--- config.mk ---
export PLATFORM = ihp-sg13g2
export DESIGN_NAME = ring_phase_monitor
export DESIGN_NICKNAME = d
export VERILOG_FILES = /design/src/rtl/ring_phase_monitor.sv
export SDC_FILE = /design/constraint.sdc
export NUM_CORES = 1
export LEC_CHECK = 0
export BUFFER_PORTS_ARGS = -buffer_cell sg13g2_buf_4
export CORE_UTILIZATION = 43
export CTS_BUF_LIST = sg13g2_buf_2 sg13g2_buf_4 sg13g2_buf_8
export DETAILED_ROUTE_END_ITERATION = 6
export GPL_ROUTABILITY_DRIVEN = 0
export PLACE_DENSITY = 0.68
export SKIP_CTS_REPAIR_TIMING = 1
export SKIP_LAST_GASP = 1
export SLEW_MARGIN = 30
export SYNTH_ARGS = -nofsm -noshare
export SYNTH_HDL_FRONTEND = slang
export SYNTH_SLANG_ARGS = --single-unit
export TNS_END_PERCENT = 1
--- constraint.sdc ---
create_clock -name clk -period 1.1 [get_ports clk]
set_clock_uncertainty 0.1 [all_clocks]
set_input_delay 0.22 -clock clk [delete_from_list [all_inputs] [get_ports clk]]
set_output_delay 0.22 -clock clk [all_outputs]
set_load 0.03 [all_outputs]
--- src/rtl/ring_phase_monitor.sv ---
// Ring counter watchdog: checks one-hot rotation of the ring bus, reports phase,
// lock status, revolution ticks and step errors. All outputs are registered.
module ring_phase_monitor #(
    parameter int W           = 4,
    parameter int ROT_LEFT    = 1,
    parameter int LOCK_CYCLES = 4,
    parameter int REV_W       = 8,
    parameter int ERR_W       = 4,
    localparam int PW         = $clog2(W)
) (
    input  logic             clk,
    input  logic             reset,
    input  logic             clr,
    input  logic [W-1:0]     ring_in,
    output logic [PW-1:0]    phase,
    output logic             onehot_ok,
    output logic             locked,
    output logic             rev_tick,
    output logic [REV_W-1:0] rev_count,
    output logic             step_err,
    output logic [ERR_W-1:0] err_count
);

    localparam int GW = $clog2(LOCK_CYCLES + 1);

    typedef enum logic [1:0] {IDLE, TRACK, LOCKED} state_t;

    state_t           state, state_d;
    logic [GW-1:0]    good_cnt, good_cnt_d;
    logic [W-1:0]     prev;
    logic [W-1:0]     expected;
    logic             sample_oh, good;
    logic [PW-1:0]    phase_enc, phase_d;
    logic             rev_tick_d, step_err_d;
    logic [REV_W-1:0] rev_count_d;
    logic [ERR_W-1:0] err_count_d;

    assign expected  = (ROT_LEFT != 0) ? {prev[W-2:0], prev[W-1]} : {prev[0], prev[W-1:1]};
    assign sample_oh = $onehot(ring_in);
    assign good      = sample_oh && (ring_in == expected);

    always_comb begin
        phase_enc = '0;
        for (int unsigned i = 0; i < W; i++) begin
            if (ring_in[i]) phase_enc = PW'(i);
        end
    end

    // State register (clr acts as a synchronous reset of everything)
    always_ff @(posedge clk or negedge reset) begin
        if (!reset) begin
            state    <= IDLE;
            good_cnt <= '0;
        end else if (clr) begin
            state    <= IDLE;
            good_cnt <= '0;
        end else begin
            state    <= state_d;
            good_cnt <= good_cnt_d;
        end
    end

    // Next-state logic
    always_comb begin
        state_d    = state;
        good_cnt_d = good_cnt;
        case (state)
            IDLE: begin
                if (sample_oh) begin
                    state_d    = TRACK;
                    good_cnt_d = '0;
                end
            end
            TRACK: begin
                if (good) begin
                    good_cnt_d = good_cnt + 1'b1;
                    if (good_cnt == GW'(LOCK_CYCLES - 1)) state_d = LOCKED;
                end else begin
                    good_cnt_d = '0;
                    state_d    = sample_oh ? TRACK : IDLE;
                end
            end
            LOCKED: begin
                if (!good) begin
                    good_cnt_d = '0;
                    state_d    = sample_oh ? TRACK : IDLE;
                end
            end
            default: begin
                state_d    = IDLE;
                good_cnt_d = '0;
            end
        endcase
    end

    // Output logic: next values of the registered outputs
    always_comb begin
        phase_d     = sample_oh ? phase_enc : '0;
        rev_tick_d  = (state == LOCKED) && good && ring_in[0];
        step_err_d  = (state == LOCKED) && !good;
        rev_count_d = rev_count + REV_W'(rev_tick_d);
        err_count_d = err_count;
        if (step_err_d && (err_count != '1)) err_count_d = err_count + 1'b1;
    end

    always_ff @(posedge clk or negedge reset) begin
        if (!reset) begin
            prev      <= '0;
            phase     <= '0;
            onehot_ok <= 1'b0;
            locked    <= 1'b0;
            rev_tick  <= 1'b0;
            rev_count <= '0;
            step_err  <= 1'b0;
            err_count <= '0;
        end else if (clr) begin
            prev      <= '0;
            phase     <= '0;
            onehot_ok <= 1'b0;
            locked    <= 1'b0;
            rev_tick  <= 1'b0;
            rev_count <= '0;
            step_err  <= 1'b0;
            err_count <= '0;
        end else begin
            prev      <= ring_in;
            phase     <= phase_d;
            onehot_ok <= sample_oh;
            locked    <= (state_d == LOCKED);
            rev_tick  <= rev_tick_d;
            rev_count <= rev_count_d;
            step_err  <= step_err_d;
            err_count <= err_count_d;
        end
    end

endmodule

## Word level (Yosys, flattened, before mapping)

Index checks and enable logic that the tools add are counted.

- Flip-flop bits (word level): 27
- Memories kept: 0
- Memory bits (read-only): 0
- Word-level logic and storage cells: 59
- Bits in latches: 0
- Bits in writable memories: 0

- Multipliers: 0
- Div/mod/pow operators: 0
- Reduce and logical (&&, ||, !) cells: 9
- Muxes and demuxes: 25
- Order comparisons: 0
- Shift-type cells: 0
- Equality and inequality tests: 9
- Add/sub/neg operators: 6
- Bitwise gates (word level): 0

Operator list:

| operator | count |
|---|---|
| 2-to-1 mux 2 bit | 9 |
| 2-to-1 mux 3 bit | 4 |
| 2-to-1 mux 4 bit | 3 |
| case mux 3 bit (3 select lines) | 1 |
| adder 8 x 1 -> 8 bit | 1 |
| 2-to-1 mux 8 bit | 1 |
| 2-to-1 mux 1 bit | 6 |
| inequality test 3 bit (second input constant) | 2 |
| case mux 2 bit (3 select lines) | 1 |
| logical AND 1 bit | 5 |
| adder 1 x 1 -> 2 bit | 2 |
| adder 4 x 1 -> 4 bit (second input constant) | 1 |
| equality test 2 bit (second input constant) | 2 |
| equality test 4 bit | 1 |
| inequality test 4 bit (second input constant) | 1 |
| adder 2 x 2 -> 3 bit | 1 |
| adder 3 x 1 -> 3 bit (second input constant) | 1 |
| equality test 3 x 1 -> 1 bit (second input constant) | 1 |
| equality test 3 x 2 -> 1 bit (second input constant) | 1 |
| equality test 2 x 1 -> 1 bit (second input constant) | 1 |
| zero test 2 bit | 1 |
| AND reduction 2 bit | 1 |
| nonzero test 2 bit | 1 |
| zero test 1 bit | 1 |

## Logic depth before layout (Yosys ltp)

Gate-level depths: netlist of the first run.

- Depth in word-level cells: 9
- Depth in mapped cells: 7

## Least setup slack after synthesis of the first run

Ideal clock, no wire load.

- Kind: register -> register
- Start: register, netlist name locked
- End: register rev_count[7]
- Arrival: 1037 ps
- Cell stages (with the launch flop): 6
- Setup time: 119 ps
- Period minus slack after synthesis: 1255 ps
- Setup slack: -155 ps
- Path through: dfrbpq_1 -> nand3b_1 -> or3_1 -> nor3_1 -> xnor2_1 -> nor2_1

RTL lines:

| element | RTL line | text |
|---|---|---|
| to (signal assigned) | 131 | `rev_count <= rev_count_d;` |
| to (decl) | 19 | `output logic [REV_W-1:0] rev_count,` |

## Final worst setup path of the first run

- Start: register prev[1]
- End: register rev_count[2]

- Cells in the longest elaborated chain, start to end: 6

Ends and longest elaborated chain:

| element | RTL line | text |
|---|---|---|
| from (decl) | 30 | `logic [W-1:0] prev;` |
| from (signal assigned) | 126 | `prev <= ring_in;` |
| equality test 4 bit | 40 | `assign good = sample_oh && (ring_in == expected);` |
| logical AND 1 bit | 40 |  |
| logical AND 1 bit (2 in series) | 99 | `rev_tick_d = (state == LOCKED) && good && ring_in[0];` |
| adder 8 x 1 -> 8 bit | 101 | `rev_count_d = rev_count + REV_W'(rev_tick_d);` |
| 2-to-1 mux 8 bit | 116 | `end else if (clr) begin` |

No other way between the ends.
A chain may end at the register's enable or synchronous reset.

==> impl_table.tex, run 1 <==
\begin{tabular}{lr}
\hline
Metric & Value \\
\hline
\multicolumn{2}{l}{\textbf{Synthesis}} \\
Synth top area share & 52.5\% \\
Synthesized cell area & 2430 µm² \\
Syn Inst Count & 137 \\
Total of warnings raised by yosys & 1 \\
Post-synthesis sequential element count & 26 \\
Count of cell types in the netlist & 23 \\
Cell taking the most area after synthesis & sg13g2\_dfrbpq\_1 \\
Net count of the mapped netlist & 144 \\
Leading post-synthesis cells by cell area & sg13g2\_dfrbpq\_1 52\%, sg13g2\_xnor2\_1 7.2\%, sg13g2\_nor2\_1 6.0\%, sg13g2\_nor4\_2 5.4\%, sg13g2\_o21ai\_1 4.1\% \\
Mean instance size in the synthesized netlist & 17.7 µm² \\
Register area share after synthesis & 52.5\% \\
\multicolumn{2}{l}{\textbf{Timing}} \\
Post-route minimum period & 1.19 ns \\
Post-route worst hold slack & 0.0836 ns \\
Worst max-slew margin expressed relative to the limit & 91.5\% \\
Final Worst Setup Slack & -0.0949 ns \\
Total negative slack for setup checks & -0.851 ns \\
Number of setup violations in the final report & 17 \\
Fin crit share & 109\% \\
Pins over their fanout limit & 0 \\
Final max-slew violation count & 0 \\
Worst Max-Slew Pin Slew & 0.214 ns \\
F\_max & 837 MHz \\
Hold violation total from the final report & 0 \\
Unrepaired setup endpoints after global routing & yes \\
\multicolumn{2}{l}{\textbf{Worst setup path}} \\
Worst setup EP type & flop \\
Cell occurring most often along the worst timing path & sg13g2\_xnor2\_1 \\
Startpoint type of the worst setup path & flop \\
Largest delay contributor family on the critical path & simple AND/OR/NAND/NOR gates \\
Number of gates on the worst path with buffers counted & 7 \\
Data arrival time of the critical path & 1.18 ns \\
WP data required & 1.08 ns \\
CP max stage cell & sg13g2\_dfrbpq\_1 \\
Slowest stage delay, CP & 0.19 ns \\
Buffers \& Inverters on Critical Path & 2 \\
Number of cells traversed by the worst register-to-register path & 7 \\
CP Max Fanout & 8 \\
Cell-by-cell listing of the critical path & xnor2\_1 -> nand4\_1 -> buf\_2 -> buf\_4 -> nor4\_2 -> xnor2\_1 -> nor2\_1 \\
Worst setup path category & flop to flop \\
\multicolumn{2}{l}{\textbf{Run}} \\
Max-cap violations & 0 \\
\multicolumn{2}{l}{\textbf{Placed design}} \\
Cells after DPL & 182 \\
Post-Place Cell Area & 2910 µm² \\
Post-DP HPWL & 3.33 mm \\
Number of buffer cells added on primary ports & 24 \\
\multicolumn{2}{l}{\textbf{Final layout}} \\
Count of placed standard cells in the final layout, fillers left out & 192 \\
Total number of nets in the final design & 198 \\
Filler Cells Inserted & 308 \\
Utilization after layout & 56.4\% \\
Number of antenna cells inserted & 0 \\
Syn-to-layout area delta & 25.0\% \\
Post-Layout Inst Area & 3030 µm² \\
Most common library cell in the layout ignoring fill and taps & sg13g2\_buf\_4 \\
Share of layout cells above drive strength 1 & 27.6\% \\
Commonest cells after routing, fill and taps aside & 31 x sg13g2\_buf\_4, 21 x sg13g2\_dfrbpq\_1, 21 x sg13g2\_buf\_1, 19 x sg13g2\_nor2\_1 \\
\multicolumn{2}{l}{\textbf{Floorplanning}} \\
Height of the die & 110 µm \\
Tap cell count & 0 \\
Total core area & 5380 µm² \\
Boundary pin count & 25 \\
Floorplan die area & 12100 µm² \\
Horizontal die dimension & 110 µm \\
Count of standard-cell rows & 19 \\
Initial Util & 45.1\% \\
\multicolumn{2}{l}{\textbf{Global routing}} \\
Antenna violations before repair & 0 \\
Largest net degree at the start of global routing & 9 \\
Total overflow reported by the global router & 0 \\
First-pass GRT wire length & 7.23 mm \\
All-Layer GR Usage & 5.37\% \\
Via count of the first global-routing pass & 1146 \\
\multicolumn{2}{l}{\textbf{Route}} \\
Per-cell via count in the routed design & 5.86 \\
Final routed wire length divided by cell count & 22.6 µm \\
Number of design rule violations left after detail routing & 0 \\
Detailed-route via count & 1125 \\
Post-Route WL & 4.34 mm \\
ANT nets after route & 0 \\
First drt pass iteration count & 4 \\
Initial DRC Count & 86 \\
\multicolumn{2}{l}{\textbf{Clock tree}} \\
Bufs on Longest Clock Path & 2 \\
CTS Root Buffer Type & sg13g2\_buf\_4 \\
Later-pin clock latency in the skew report & 0.20 ns \\
Clock-pin slew on the worst setup and hold paths & 0.05 ns \\
H-Tree Depth & 2 \\
CTS tree & done \\
Number of clock buffers inserted by TritonCTS & 5 \\
Total clock sinks & 26 \\
\multicolumn{2}{l}{\textbf{Worst hold path}} \\
Type of the most critical hold path & input pin to flop \\
Worst hold path cell count & 2 \\
\multicolumn{2}{l}{\textbf{Power and ir drop}} \\
Power density of the placed cells & 598 nW/µm² \\
Leakage power & 159 nW \\
Maximum ir drop on the vdd rail & 6000 µV \\
\multicolumn{2}{l}{\textbf{Status}} \\
Failing checks & setup timing \\
Result of the run & finished, violations left \\
\hline
\end{tabular}
==> final timing paths <==
kind | slack, ns | endpoint | startpoint
max | -0.09 | rev_count[2]$_DFF_PN0_ | prev[1]$_DFF_PN0_
min | 0.08 | step_err$_DFF_PN0_ | clr
max reg2reg | -0.09 | rev_count[2]$_DFF_PN0_ | prev[1]$_DFF_PN0_
min reg2reg | 0.22 | good_cnt[2]$_DFFE_PN0P_ | good_cnt[2]$_DFFE_PN0P_
max in group asynchronous | 0.49 | onehot_ok$_DFF_PN0_ | reset
min in group asynchronous | 0.13 | rev_count[3]$_DFF_PN0_ | reset
==> per-stage QoR <==
| step | setup slack, ns | power [mW] |
|---|---|---|
| floorplan | -0.0606 | 1.37 |
| CTS | -0.141 | 1.82 |
| finish | -0.0949 | 1.81 |
| global route | -0.160 | 1.88 |
| detailed placement | -0.254 | 1.43 |
| global placement | -0.183 | 1.42 |
==> area by class of cell <==
cell class                 instances  area (µm²)  area share, %
clock buffer                       6        81.6           2.69
multi-input combinational         96        1030           33.9
clock inverter                     2        10.9          0.359
inverter                          10        54.4           1.79
sequential                        26        1280           42.3
timing repair buffer              52         575           19.0
==> report_power, final <==
part | internal [mW] | switching [mW]
registers | 1.29 | 0.00330
logic | 0.0501 | 0.0714
clock network | 0.191 | 0.208
total | 1.53 | 0.283
==> synth_stat cells <==
cell,instances
sg13g2_nor4_2,6
sg13g2_dfrbpq_1,26
sg13g2_nand3b_1,1
sg13g2_xnor2_1,12
sg13g2_buf_8,1
sg13g2_o21ai_1,11
sg13g2_nor3_1,4
sg13g2_or2_1,1
sg13g2_nor3_2,2
sg13g2_or2_2,1
sg13g2_nor2_1,20
sg13g2_and2_1,3
sg13g2_or3_1,1
sg13g2_nand4_1,3
sg13g2_a21oi_1,4
sg13g2_buf_4,4
sg13g2_xor2_1,2
sg13g2_and3_1,3
sg13g2_a22oi_1,2
sg13g2_nand3_1,7
sg13g2_nor2b_1,6
sg13g2_nand2_1,7
sg13g2_inv_1,10
==> flip-flops by register name, indices dropped and copies added (netlist names) <==
name	flops
rev_count	8
err_count	4
prev	4
good_cnt	3
phase	2
locked	1
onehot_ok	1
rev_tick	1
state	1
step_err	1
==> per-layer routing <==
layer	vias up	wire length, µm	GRT usage, %
Metal5	-	0	0
Metal4	0	58	0
Metal3	14	1930	8.19
Metal2	519	2350	14.1
Metal1	592	-	-
==> cell families after synthesis <==
logic type	count (synthesis)	synth area share [%]
XOR/XNOR	14	8.37
AND/OR/NAND/NOR	65	27.1
AO/OA/AOI/OAI	17	6.50
flip-flops	26	52.5
buffers and inverters	15	5.61
Note: power is estimated with default switching activity, not from simulation.
==> run 2, diff against run 1 <==
--- a/config.mk
+++ b/config.mk
@@ -6,6 +6,7 @@
 export NUM_CORES = 1
 export LEC_CHECK = 0
 export BUFFER_PORTS_ARGS = -buffer_cell sg13g2_buf_4
+export CORE_MARGIN = 17
 export CORE_UTILIZATION = 43
 export CTS_BUF_LIST = sg13g2_buf_2 sg13g2_buf_4 sg13g2_buf_8
 export DETAILED_ROUTE_END_ITERATION = 6
==> run 2 against run 1 <==
  * The flow still finishes with violations (setup timing)
  * Final area up 2.3%
  * Final cell count up 2.6%
  * Non-clock buffer count up 5
  * Register-to-register slack better by 0.04 ns
  * Worst hold slack worse by 0.0089 ns
==> impl_table.tex, run 2 (synthesized netlist as in run 1, its figures left out) <==
\begin{tabular}{lr}
\hline
Metric & Value \\
\hline
\multicolumn{2}{l}{\textbf{Final layout}} \\
Commonest cells after routing, fill and taps aside & 31 x sg13g2\_buf\_4, 23 x sg13g2\_buf\_1, 21 x sg13g2\_dfrbpq\_1, 19 x sg13g2\_nor2\_1 (was 31 x sg13g2\_buf\_4, 21 x sg13g2\_dfrbpq\_1, 21 x sg13g2\_buf\_1, 19 x sg13g2\_nor2\_1) \\
Storage element area & 1280 µm² (unchanged) \\
Number of antenna cells inserted & 0 (unchanged) \\
Top flop regs & rev\_count x8, err\_count x4, prev x4 (unchanged) \\
Max reg flops & 8 (unchanged) \\
Utilization after layout & 58.1\% (was 56.4\%) \\
Filler Cells Inserted & 294 (was 308) \\
Area of combinational cells with multiple inputs & 1030 µm² (unchanged) \\
Total number of nets in the final design & 203 (was 198) \\
Share of layout cells above drive strength 1 & 28.4\% (was 27.6\%) \\
Biggest register & rev\_count (unchanged) \\
Most common library cell in the layout ignoring fill and taps & sg13g2\_buf\_4 (unchanged) \\
Syn-to-layout area delta & 27.9\% (was 25.0\%) \\
\multicolumn{2}{l}{\textbf{Worst setup path}} \\
Data arrival time of the critical path & 1.13 ns (was 1.18 ns) \\
Cell occurring most often along the worst timing path & sg13g2\_xnor2\_1 (unchanged) \\
Cell-by-cell listing of the critical path & xnor2\_1 -> nand4\_1 -> buf\_4 -> buf\_8 -> nor4\_2 -> xnor2\_1 -> nor2\_1 (was xnor2\_1 -> nand4\_1 -> buf\_2 -> buf\_4 -> nor4\_2 -> xnor2\_1 -> nor2\_1) \\
WP data required & 1.08 ns (about the same) \\
Internal reg-to-reg setup slack & -0.05 ns (was -0.09 ns) \\
Startpoint type of the worst setup path & flop (unchanged) \\
Largest delay contributor family on the critical path & simple AND/OR/NAND/NOR gates (unchanged) \\
Worst setup path category & flop to flop (unchanged) \\
CP Max Fanout & 8 (unchanged) \\
Worst setup EP type & flop (unchanged) \\
Slowest stage delay, CP & 0.19 ns (about the same) \\
CP max stage cell & sg13g2\_dfrbpq\_1 (unchanged) \\
Buffers \& Inverters on Critical Path & 2 (unchanged) \\
\multicolumn{2}{l}{\textbf{Timing}} \\
Pins over their fanout limit & 0 (unchanged) \\
Number of setup violations in the final report & 12 (was 17) \\
Unrepaired setup endpoints after global routing & yes (unchanged) \\
Worst Max-Slew Pin Slew & 0.199 ns (was 0.214 ns) \\
Hold violation total from the final report & 0 (unchanged) \\
Worst max-slew margin expressed relative to the limit & 92.1\% (was 91.5\%) \\
Total negative slack for setup checks & -0.317 ns (was -0.851 ns) \\
Post-route minimum period & 1.15 ns (was 1.19 ns) \\
Fin crit share & 105\% (was 109\%) \\
Final Worst Setup Slack & -0.0525 ns (was -0.0949 ns) \\
Final max-slew violation count & 0 (unchanged) \\
Post-route worst hold slack & 0.0747 ns (was 0.0836 ns) \\
F\_max & 868 MHz (was 837 MHz) \\
\multicolumn{2}{l}{\textbf{Floorplanning}} \\
Height of the die & 109 µm (was 110 µm) \\
Boundary pin count & 25 (unchanged) \\
Tap cell count & 0 (unchanged) \\
Horizontal die dimension & 109 µm (was 110 µm) \\
Count of standard-cell rows & 19 (unchanged) \\
Initial Util & 45.4\% (was 45.1\%) \\
Total core area & 5340 µm² (was 5380 µm²) \\
Floorplan die area & 11900 µm² (was 12100 µm²) \\
\multicolumn{2}{l}{\textbf{Route}} \\
Detailed-route via count & 1143 (was 1125) \\
Number of design rule violations left after detail routing & 0 (unchanged) \\
Initial DRC Count & 74 (was 86) \\
Final routed wire length divided by cell count & 21.8 µm (was 22.6 µm) \\
Post-Route WL & 4.29 mm (was 4.34 mm) \\
First drt pass iteration count & 4 (unchanged) \\
ANT nets after route & 0 (unchanged) \\
Per-cell via count in the routed design & 5.80 (was 5.86) \\
\multicolumn{2}{l}{\textbf{Clock tree}} \\
CTS Root Buffer Type & sg13g2\_buf\_4 (unchanged) \\
H-Tree Depth & 2 (unchanged) \\
Number of clock buffers inserted by TritonCTS & 5 (unchanged) \\
Total clock sinks & 26 (unchanged) \\
Clock-pin slew on the worst setup and hold paths & 0.05 ns (about the same) \\
CTS tree & done (unchanged) \\
Later-pin clock latency in the skew report & 0.20 ns (about the same) \\
Bufs on Longest Clock Path & 2 (unchanged) \\
\multicolumn{2}{l}{\textbf{Power and ir drop}} \\
Overall power consumption & 1.82 mW (was 1.81 mW) \\
Maximum ir drop on the vdd rail & 6260 µV (was 6000 µV) \\
Power density of the placed cells & 586 nW/µm² (was 598 nW/µm²) \\
Leakage power & 156 nW (was 159 nW) \\
\multicolumn{2}{l}{\textbf{Global routing}} \\
Routing usage on Metal4 & 0\% (unchanged) \\
Largest net degree at the start of global routing & 9 (unchanged) \\
Via count of the first global-routing pass & 1227 (was 1146) \\
First-pass GRT wire length & 7.29 mm (was 7.23 mm) \\
Peak-usage layer in the global routing report & Metal2 (unchanged) \\
Total overflow reported by the global router & 0 (unchanged) \\
Antenna violations before repair & 0 (unchanged) \\
Metal2 GRT Util & 13.6\% (was 14.1\%) \\
All-Layer GR Usage & 5.43\% (was 5.37\%) \\
Metal3 track demand over resource in global routing & 8.73\% (was 8.19\%) \\
\multicolumn{2}{l}{\textbf{Status}} \\
Failing checks & setup timing (unchanged) \\
Result of the run & finished, violations left (unchanged) \\
\multicolumn{2}{l}{\textbf{Run}} \\
Max-cap violations & 0 (unchanged) \\
\multicolumn{2}{l}{\textbf{Placed design}} \\
Post-DP HPWL & 3.37 mm (was 3.33 mm) \\
Number of buffer cells added on primary ports & 24 (unchanged) \\
Post-Place Worst Slack & -0.199 ns (was -0.254 ns) \\
\multicolumn{2}{l}{\textbf{Worst hold path}} \\
Type of the most critical hold path & input pin to flop (unchanged) \\
\hline
\end{tabular}
[run 2: cell types whose count changed in the layout (fill, tap and decap cells not counted), sizes merged]
cell  previous run  this run
buf             58        63
[run 2: cell type report]
| cell class | count | share of cell area, % |
|---|---|---|
| timing repair buffer | 57 | 20.8 |
| multi-input combinational | 96 | 33.1 |
| inverter | 10 | 1.75 |
| clock inverter | 2 | 0.351 |
| sequential | 26 | 41.3 |
| clock buffer | 6 | 2.63 |
[run 2: final timing paths]
check,start,to,cells after the start
hold / removal,clr,step_err$_DFF_PN0_,2
min in group asynchronous,reset,rev_count[3]$_DFF_PN0_,1
setup reg to reg,prev[3]$_DFF_PN0_,rev_count[2]$_DFF_PN0_,7
setup / recovery,prev[3]$_DFF_PN0_,rev_count[2]$_DFF_PN0_,7
max in group asynchronous,reset,phase[0]$_DFF_PN0_,2
hold reg to reg,good_cnt[2]$_DFFE_PN0P_,good_cnt[2]$_DFFE_PN0P_,2
[run 2: worst register-to-register path, stage by stage, from the launching register on]
cell,delay [ns]
sg13g2_dfrbpq_1,0.19
sg13g2_xnor2_1,0.09
sg13g2_nand4_1,0.13
sg13g2_buf_4,0.12
sg13g2_buf_8,0.09
sg13g2_nor4_2,0.15
sg13g2_xnor2_1,0.12
sg13g2_nor2_1,0.04
[run 2: layer usage]
| metal | wire length [µm] | up-vias |
|---|---|---|
| Metal1 | - | 601 |
| Metal2 | 2300 | 525 |
| Metal3 | 1950 | 15 |
| Metal4 | 29 | 2 |
| Metal5 | 3 | - |
[run 2: report_power, final]
part	internal, mW	switching [mW]	total (mW)
sequential	1.29	0.00363	1.29
combinational	0.0589	0.0713	0.130
clock	0.191	0.206	0.397
total	1.54	0.281	1.82
[run 2: stage by stage]
step,cells,area [µm²]
floorplan,137,2440
global placement,189,3000
detailed placement,189,3000
CTS,197,3090
global route,197,3100
finish,197,3100
==> run 3, diff against run 2 <==
--- a/config.mk
+++ b/config.mk
@@ -6,15 +6,16 @@
 export NUM_CORES = 1
 export LEC_CHECK = 0
 export BUFFER_PORTS_ARGS = -buffer_cell sg13g2_buf_4
+export CELL_PAD_IN_SITES_DETAIL_PLACEMENT = 0
+export CELL_PAD_IN_SITES_GLOBAL_PLACEMENT = 1
 export CORE_MARGIN = 17
-export CORE_UTILIZATION = 43
+export CORE_UTILIZATION = 41
 export CTS_BUF_LIST = sg13g2_buf_2 sg13g2_buf_4 sg13g2_buf_8
 export DETAILED_ROUTE_END_ITERATION = 6
 export GPL_ROUTABILITY_DRIVEN = 0
-export PLACE_DENSITY = 0.68
+export PLACE_DENSITY_LB_ADDON = 0.1
 export SKIP_CTS_REPAIR_TIMING = 1
 export SKIP_LAST_GASP = 1
-export SLEW_MARGIN = 30
 export SYNTH_ARGS = -nofsm -noshare
 export SYNTH_HDL_FRONTEND = slang
 export SYNTH_SLANG_ARGS = --single-unit
==> run 3 against run 2 <==
  * The run still ends with setup timing unresolved
  * Via count decreased by 3.9%
  * Sequential power about the same
  * Critical endpoint is now rev_count[3]$_DFF_PN0_
  * Combinational power decreased by 10%
  * Critical path depth decreased by 1
==> impl_table.tex, run 3 (synthesized netlist as in run 1, its figures left out) <==
\begin{tabular}{lr}
\hline
Metric & Value \\
\hline
\multicolumn{2}{l}{\textbf{Global routing}} \\
Total overflow reported by the global router & 0 (unchanged) \\
Antenna violations before repair & 0 (unchanged) \\
All-Layer GR Usage & 5.34\% (was 5.43\%) \\
Via count of the first global-routing pass & 1184 (was 1227) \\
First-pass GRT wire length & 7.30 mm (was 7.29 mm) \\
Largest net degree at the start of global routing & 9 (unchanged) \\
\multicolumn{2}{l}{\textbf{Timing}} \\
Post-route minimum period & 1.17 ns (was 1.15 ns) \\
Unrepaired setup endpoints after global routing & yes (unchanged) \\
Pins over their fanout limit & 0 (unchanged) \\
Final Worst Setup Slack & -0.0709 ns (was -0.0525 ns) \\
Number of setup violations in the final report & 16 (was 12) \\
F\_max & 854 MHz (was 868 MHz) \\
Fin crit share & 106\% (was 105\%) \\
Worst max-slew margin expressed relative to the limit & 90.9\% (was 92.1\%) \\
Hold violation total from the final report & 0 (unchanged) \\
Worst Max-Slew Pin Slew & 0.228 ns (was 0.199 ns) \\
Final max-slew violation count & 0 (unchanged) \\
\multicolumn{2}{l}{\textbf{Worst setup path}} \\
Internal reg-to-reg setup slack & -0.07 ns (was -0.05 ns) \\
CP Max Fanout & 8 (unchanged) \\
Buffers \& Inverters on Critical Path & 1 (was 2) \\
Largest delay contributor family on the critical path & simple AND/OR/NAND/NOR gates (unchanged) \\
Startpoint type of the worst setup path & flop (unchanged) \\
WP data required & 1.08 ns (about the same) \\
Number of cells traversed by the worst register-to-register path & 6 (was 7) \\
Slowest stage delay, CP & 0.19 ns (about the same) \\
Cell occurring most often along the worst timing path & sg13g2\_xnor2\_1 (unchanged) \\
Data arrival time of the critical path & 1.15 ns (was 1.13 ns) \\
Worst setup path category & flop to flop (unchanged) \\
Capturing point of the worst reg2reg path & rev\_count[3]\$\_DFF\_PN0\_ (was rev\_count[2]\$\_DFF\_PN0\_) \\
CP max stage cell & sg13g2\_dfrbpq\_1 (unchanged) \\
Startpoint of the most critical register-to-register path & prev[2]\$\_DFF\_PN0\_ (was prev[3]\$\_DFF\_PN0\_) \\
Cell-by-cell listing of the critical path & xnor2\_1 -> nand4\_1 -> buf\_2 -> nor4\_2 -> xnor2\_1 -> nor2\_1 (was xnor2\_1 -> nand4\_1 -> buf\_4 -> buf\_8 -> nor4\_2 -> xnor2\_1 -> nor2\_1) \\
Worst setup EP type & flop (unchanged) \\
\multicolumn{2}{l}{\textbf{Route}} \\
Routed Metal4 length & 143 µm (was 29 µm) \\
Top layer in use & Metal4 (was Metal5) \\
Post-Route WL & 4.24 mm (was 4.29 mm) \\
First drt pass iteration count & 4 (unchanged) \\
ANT nets after route & 0 (unchanged) \\
WL Metal2 & 2.29 mm (was 2.30 mm) \\
Detailed-routed wire length on Metal3 & 1.80 mm (was 1.95 mm) \\
Initial DRC Count & 41 (was 74) \\
Per-cell via count in the routed design & 5.60 (was 5.80) \\
Number of design rule violations left after detail routing & 0 (unchanged) \\
Final routed wire length divided by cell count & 21.6 µm (was 21.8 µm) \\
Detailed-route via count & 1098 (was 1143) \\
\multicolumn{2}{l}{\textbf{Clock tree}} \\
H-Tree Depth & 2 (unchanged) \\
Bufs on Longest Clock Path & 2 (unchanged) \\
CTS tree & done (unchanged) \\
Number of clock buffers inserted by TritonCTS & 5 (unchanged) \\
Clock-pin slew on the worst setup and hold paths & 0.05 ns (about the same) \\
CTS Root Buffer Type & sg13g2\_buf\_4 (unchanged) \\
Later-pin clock latency in the skew report & 0.20 ns (about the same) \\
Total clock sinks & 26 (unchanged) \\
\multicolumn{2}{l}{\textbf{Final layout}} \\
Area of combinational cells with multiple inputs & 1020 µm² (was 1030 µm²) \\
Biggest register & rev\_count (unchanged) \\
Max reg flops & 8 (unchanged) \\
Share of layout cells above drive strength 1 & 27.0\% (was 28.4\%) \\
Number of antenna cells inserted & 0 (unchanged) \\
Filler Cells Inserted & 320 (was 294) \\
Most common library cell in the layout ignoring fill and taps & sg13g2\_buf\_4 (unchanged) \\
Storage element area & 1280 µm² (unchanged) \\
Utilization after layout & 55.7\% (was 58.1\%) \\
Total number of nets in the final design & 202 (was 203) \\
Syn-to-layout area delta & 25.7\% (was 27.9\%) \\
Commonest cells after routing, fill and taps aside & 30 x sg13g2\_buf\_4, 24 x sg13g2\_buf\_1, 21 x sg13g2\_dfrbpq\_1, 19 x sg13g2\_nor2\_1 (was 31 x sg13g2\_buf\_4, 23 x sg13g2\_buf\_1, 21 x sg13g2\_dfrbpq\_1, 19 x sg13g2\_nor2\_1) \\
Count of placed standard cells in the final layout, fillers left out & 196 (was 197) \\
Top flop regs & rev\_count x8, err\_count x4, prev x4 (unchanged) \\
\multicolumn{2}{l}{\textbf{Worst hold path}} \\
Worst hold start & clr (unchanged) \\
Worst hold path cell count & 2 (unchanged) \\
Type of the most critical hold path & input pin to flop (unchanged) \\
Worst Hold Path EP & rev\_count[7]\$\_DFF\_PN0\_ (was step\_err\$\_DFF\_PN0\_) \\
\multicolumn{2}{l}{\textbf{Power and ir drop}} \\
Power density of the placed cells & 595 nW/µm² (was 586 nW/µm²) \\
Leakage power & 166 nW (was 156 nW) \\
Maximum ir drop on the vdd rail & 2710 µV (was 6260 µV) \\
\multicolumn{2}{l}{\textbf{Floorplanning}} \\
Floorplan die area & 12300 µm² (was 11900 µm²) \\
Total core area & 5480 µm² (was 5340 µm²) \\
Height of the die & 111 µm (was 109 µm) \\
Tap cell count & 0 (unchanged) \\
Boundary pin count & 25 (unchanged) \\
Horizontal die dimension & 111 µm (was 109 µm) \\
Count of standard-cell rows & 19 (unchanged) \\
Initial Util & 44.3\% (was 45.4\%) \\
\multicolumn{2}{l}{\textbf{Run}} \\
Max-cap violations & 0 (unchanged) \\
\multicolumn{2}{l}{\textbf{Placed design}} \\
Number of buffer cells added on primary ports & 24 (unchanged) \\
Cells after DPL & 187 (was 189) \\
Post-DP HPWL & 3.32 mm (was 3.37 mm) \\
\multicolumn{2}{l}{\textbf{Status}} \\
Result of the run & finished, violations left (unchanged) \\
Failing checks & setup timing (unchanged) \\
\hline
\end{tabular}
run 3: changes by cell type in the layout (fill, tap and decap cells not counted), sizes merged:
cell / delta
buf: -1
run 3: cell type report:
type / count / area share (%)
clock buffers: 6 / 2.68
clock inverters: 2 / 0.357
inverters: 10 / 1.78
multi-input cells: 96 / 33.5
flip-flops and latches: 26 / 42.0
repair buffers: 56 / 19.7
run 3: worst max-delay path by stage:
stage | end | depth (start not counted) | start | slack [ns]
after floorplan | rev_count[4]$_DFF_PN0_ | 6 | ring_in[1] | -0.06
after global placement | good_cnt[2]$_DFFE_PN0P_ | 7 | ring_in[1] | -0.18
after detailed placement | good_cnt[2]$_DFFE_PN0P_ | 7 | ring_in[1] | -0.21
after CTS | good_cnt[2]$_DFFE_PN0P_ | 6 | prev[1]$_DFF_PN0_ | -0.09
after global routing | rev_count[6]$_DFF_PN0_ | 6 | prev[1]$_DFF_PN0_ | -0.19
final | rev_count[3]$_DFF_PN0_ | 6 | prev[2]$_DFF_PN0_ | -0.07
run 3: worst register-to-register path: cells and delay by family, from the launching register on:
kind | cells | stage delay, ns
flip-flops | 1 | 0.19
XOR/XNOR | 2 | 0.21
AND/OR/NAND/NOR | 3 | 0.37
buffers and inverters | 1 | 0.18
run 3: where the power goes:
part	internal [mW]	switching (mW)	total (mW)
clock	0.191	0.215	0.407
combinational	0.0488	0.0678	0.117
sequential	1.29	0.00358	1.29
total	1.53	0.287	1.82
run 3: metal layers:
metal / vias up / global-route usage, %
Metal5: - / 0
Metal4: 0 / 0
Metal3: 27 / 8.16
Metal2: 473 / 13.9
Metal1: 598 / -
run 3: metrics by stage:
stage                     total power, mW  hold slack, ns  worst slack, ns  cell area [µm²]  setup TNS, ns
after floorplan                      1.37           0.186          -0.0606             2440         -0.428
after global placement               1.43           0.205           -0.177             2950          -2.55
after detailed placement             1.43           0.211           -0.209             2950          -3.33
after CTS                            1.83          0.0782          -0.0949             3040          -1.11
after global routing                 1.88          0.0703           -0.191             3050          -2.76
final                                1.82          0.0816          -0.0709             3050         -0.680
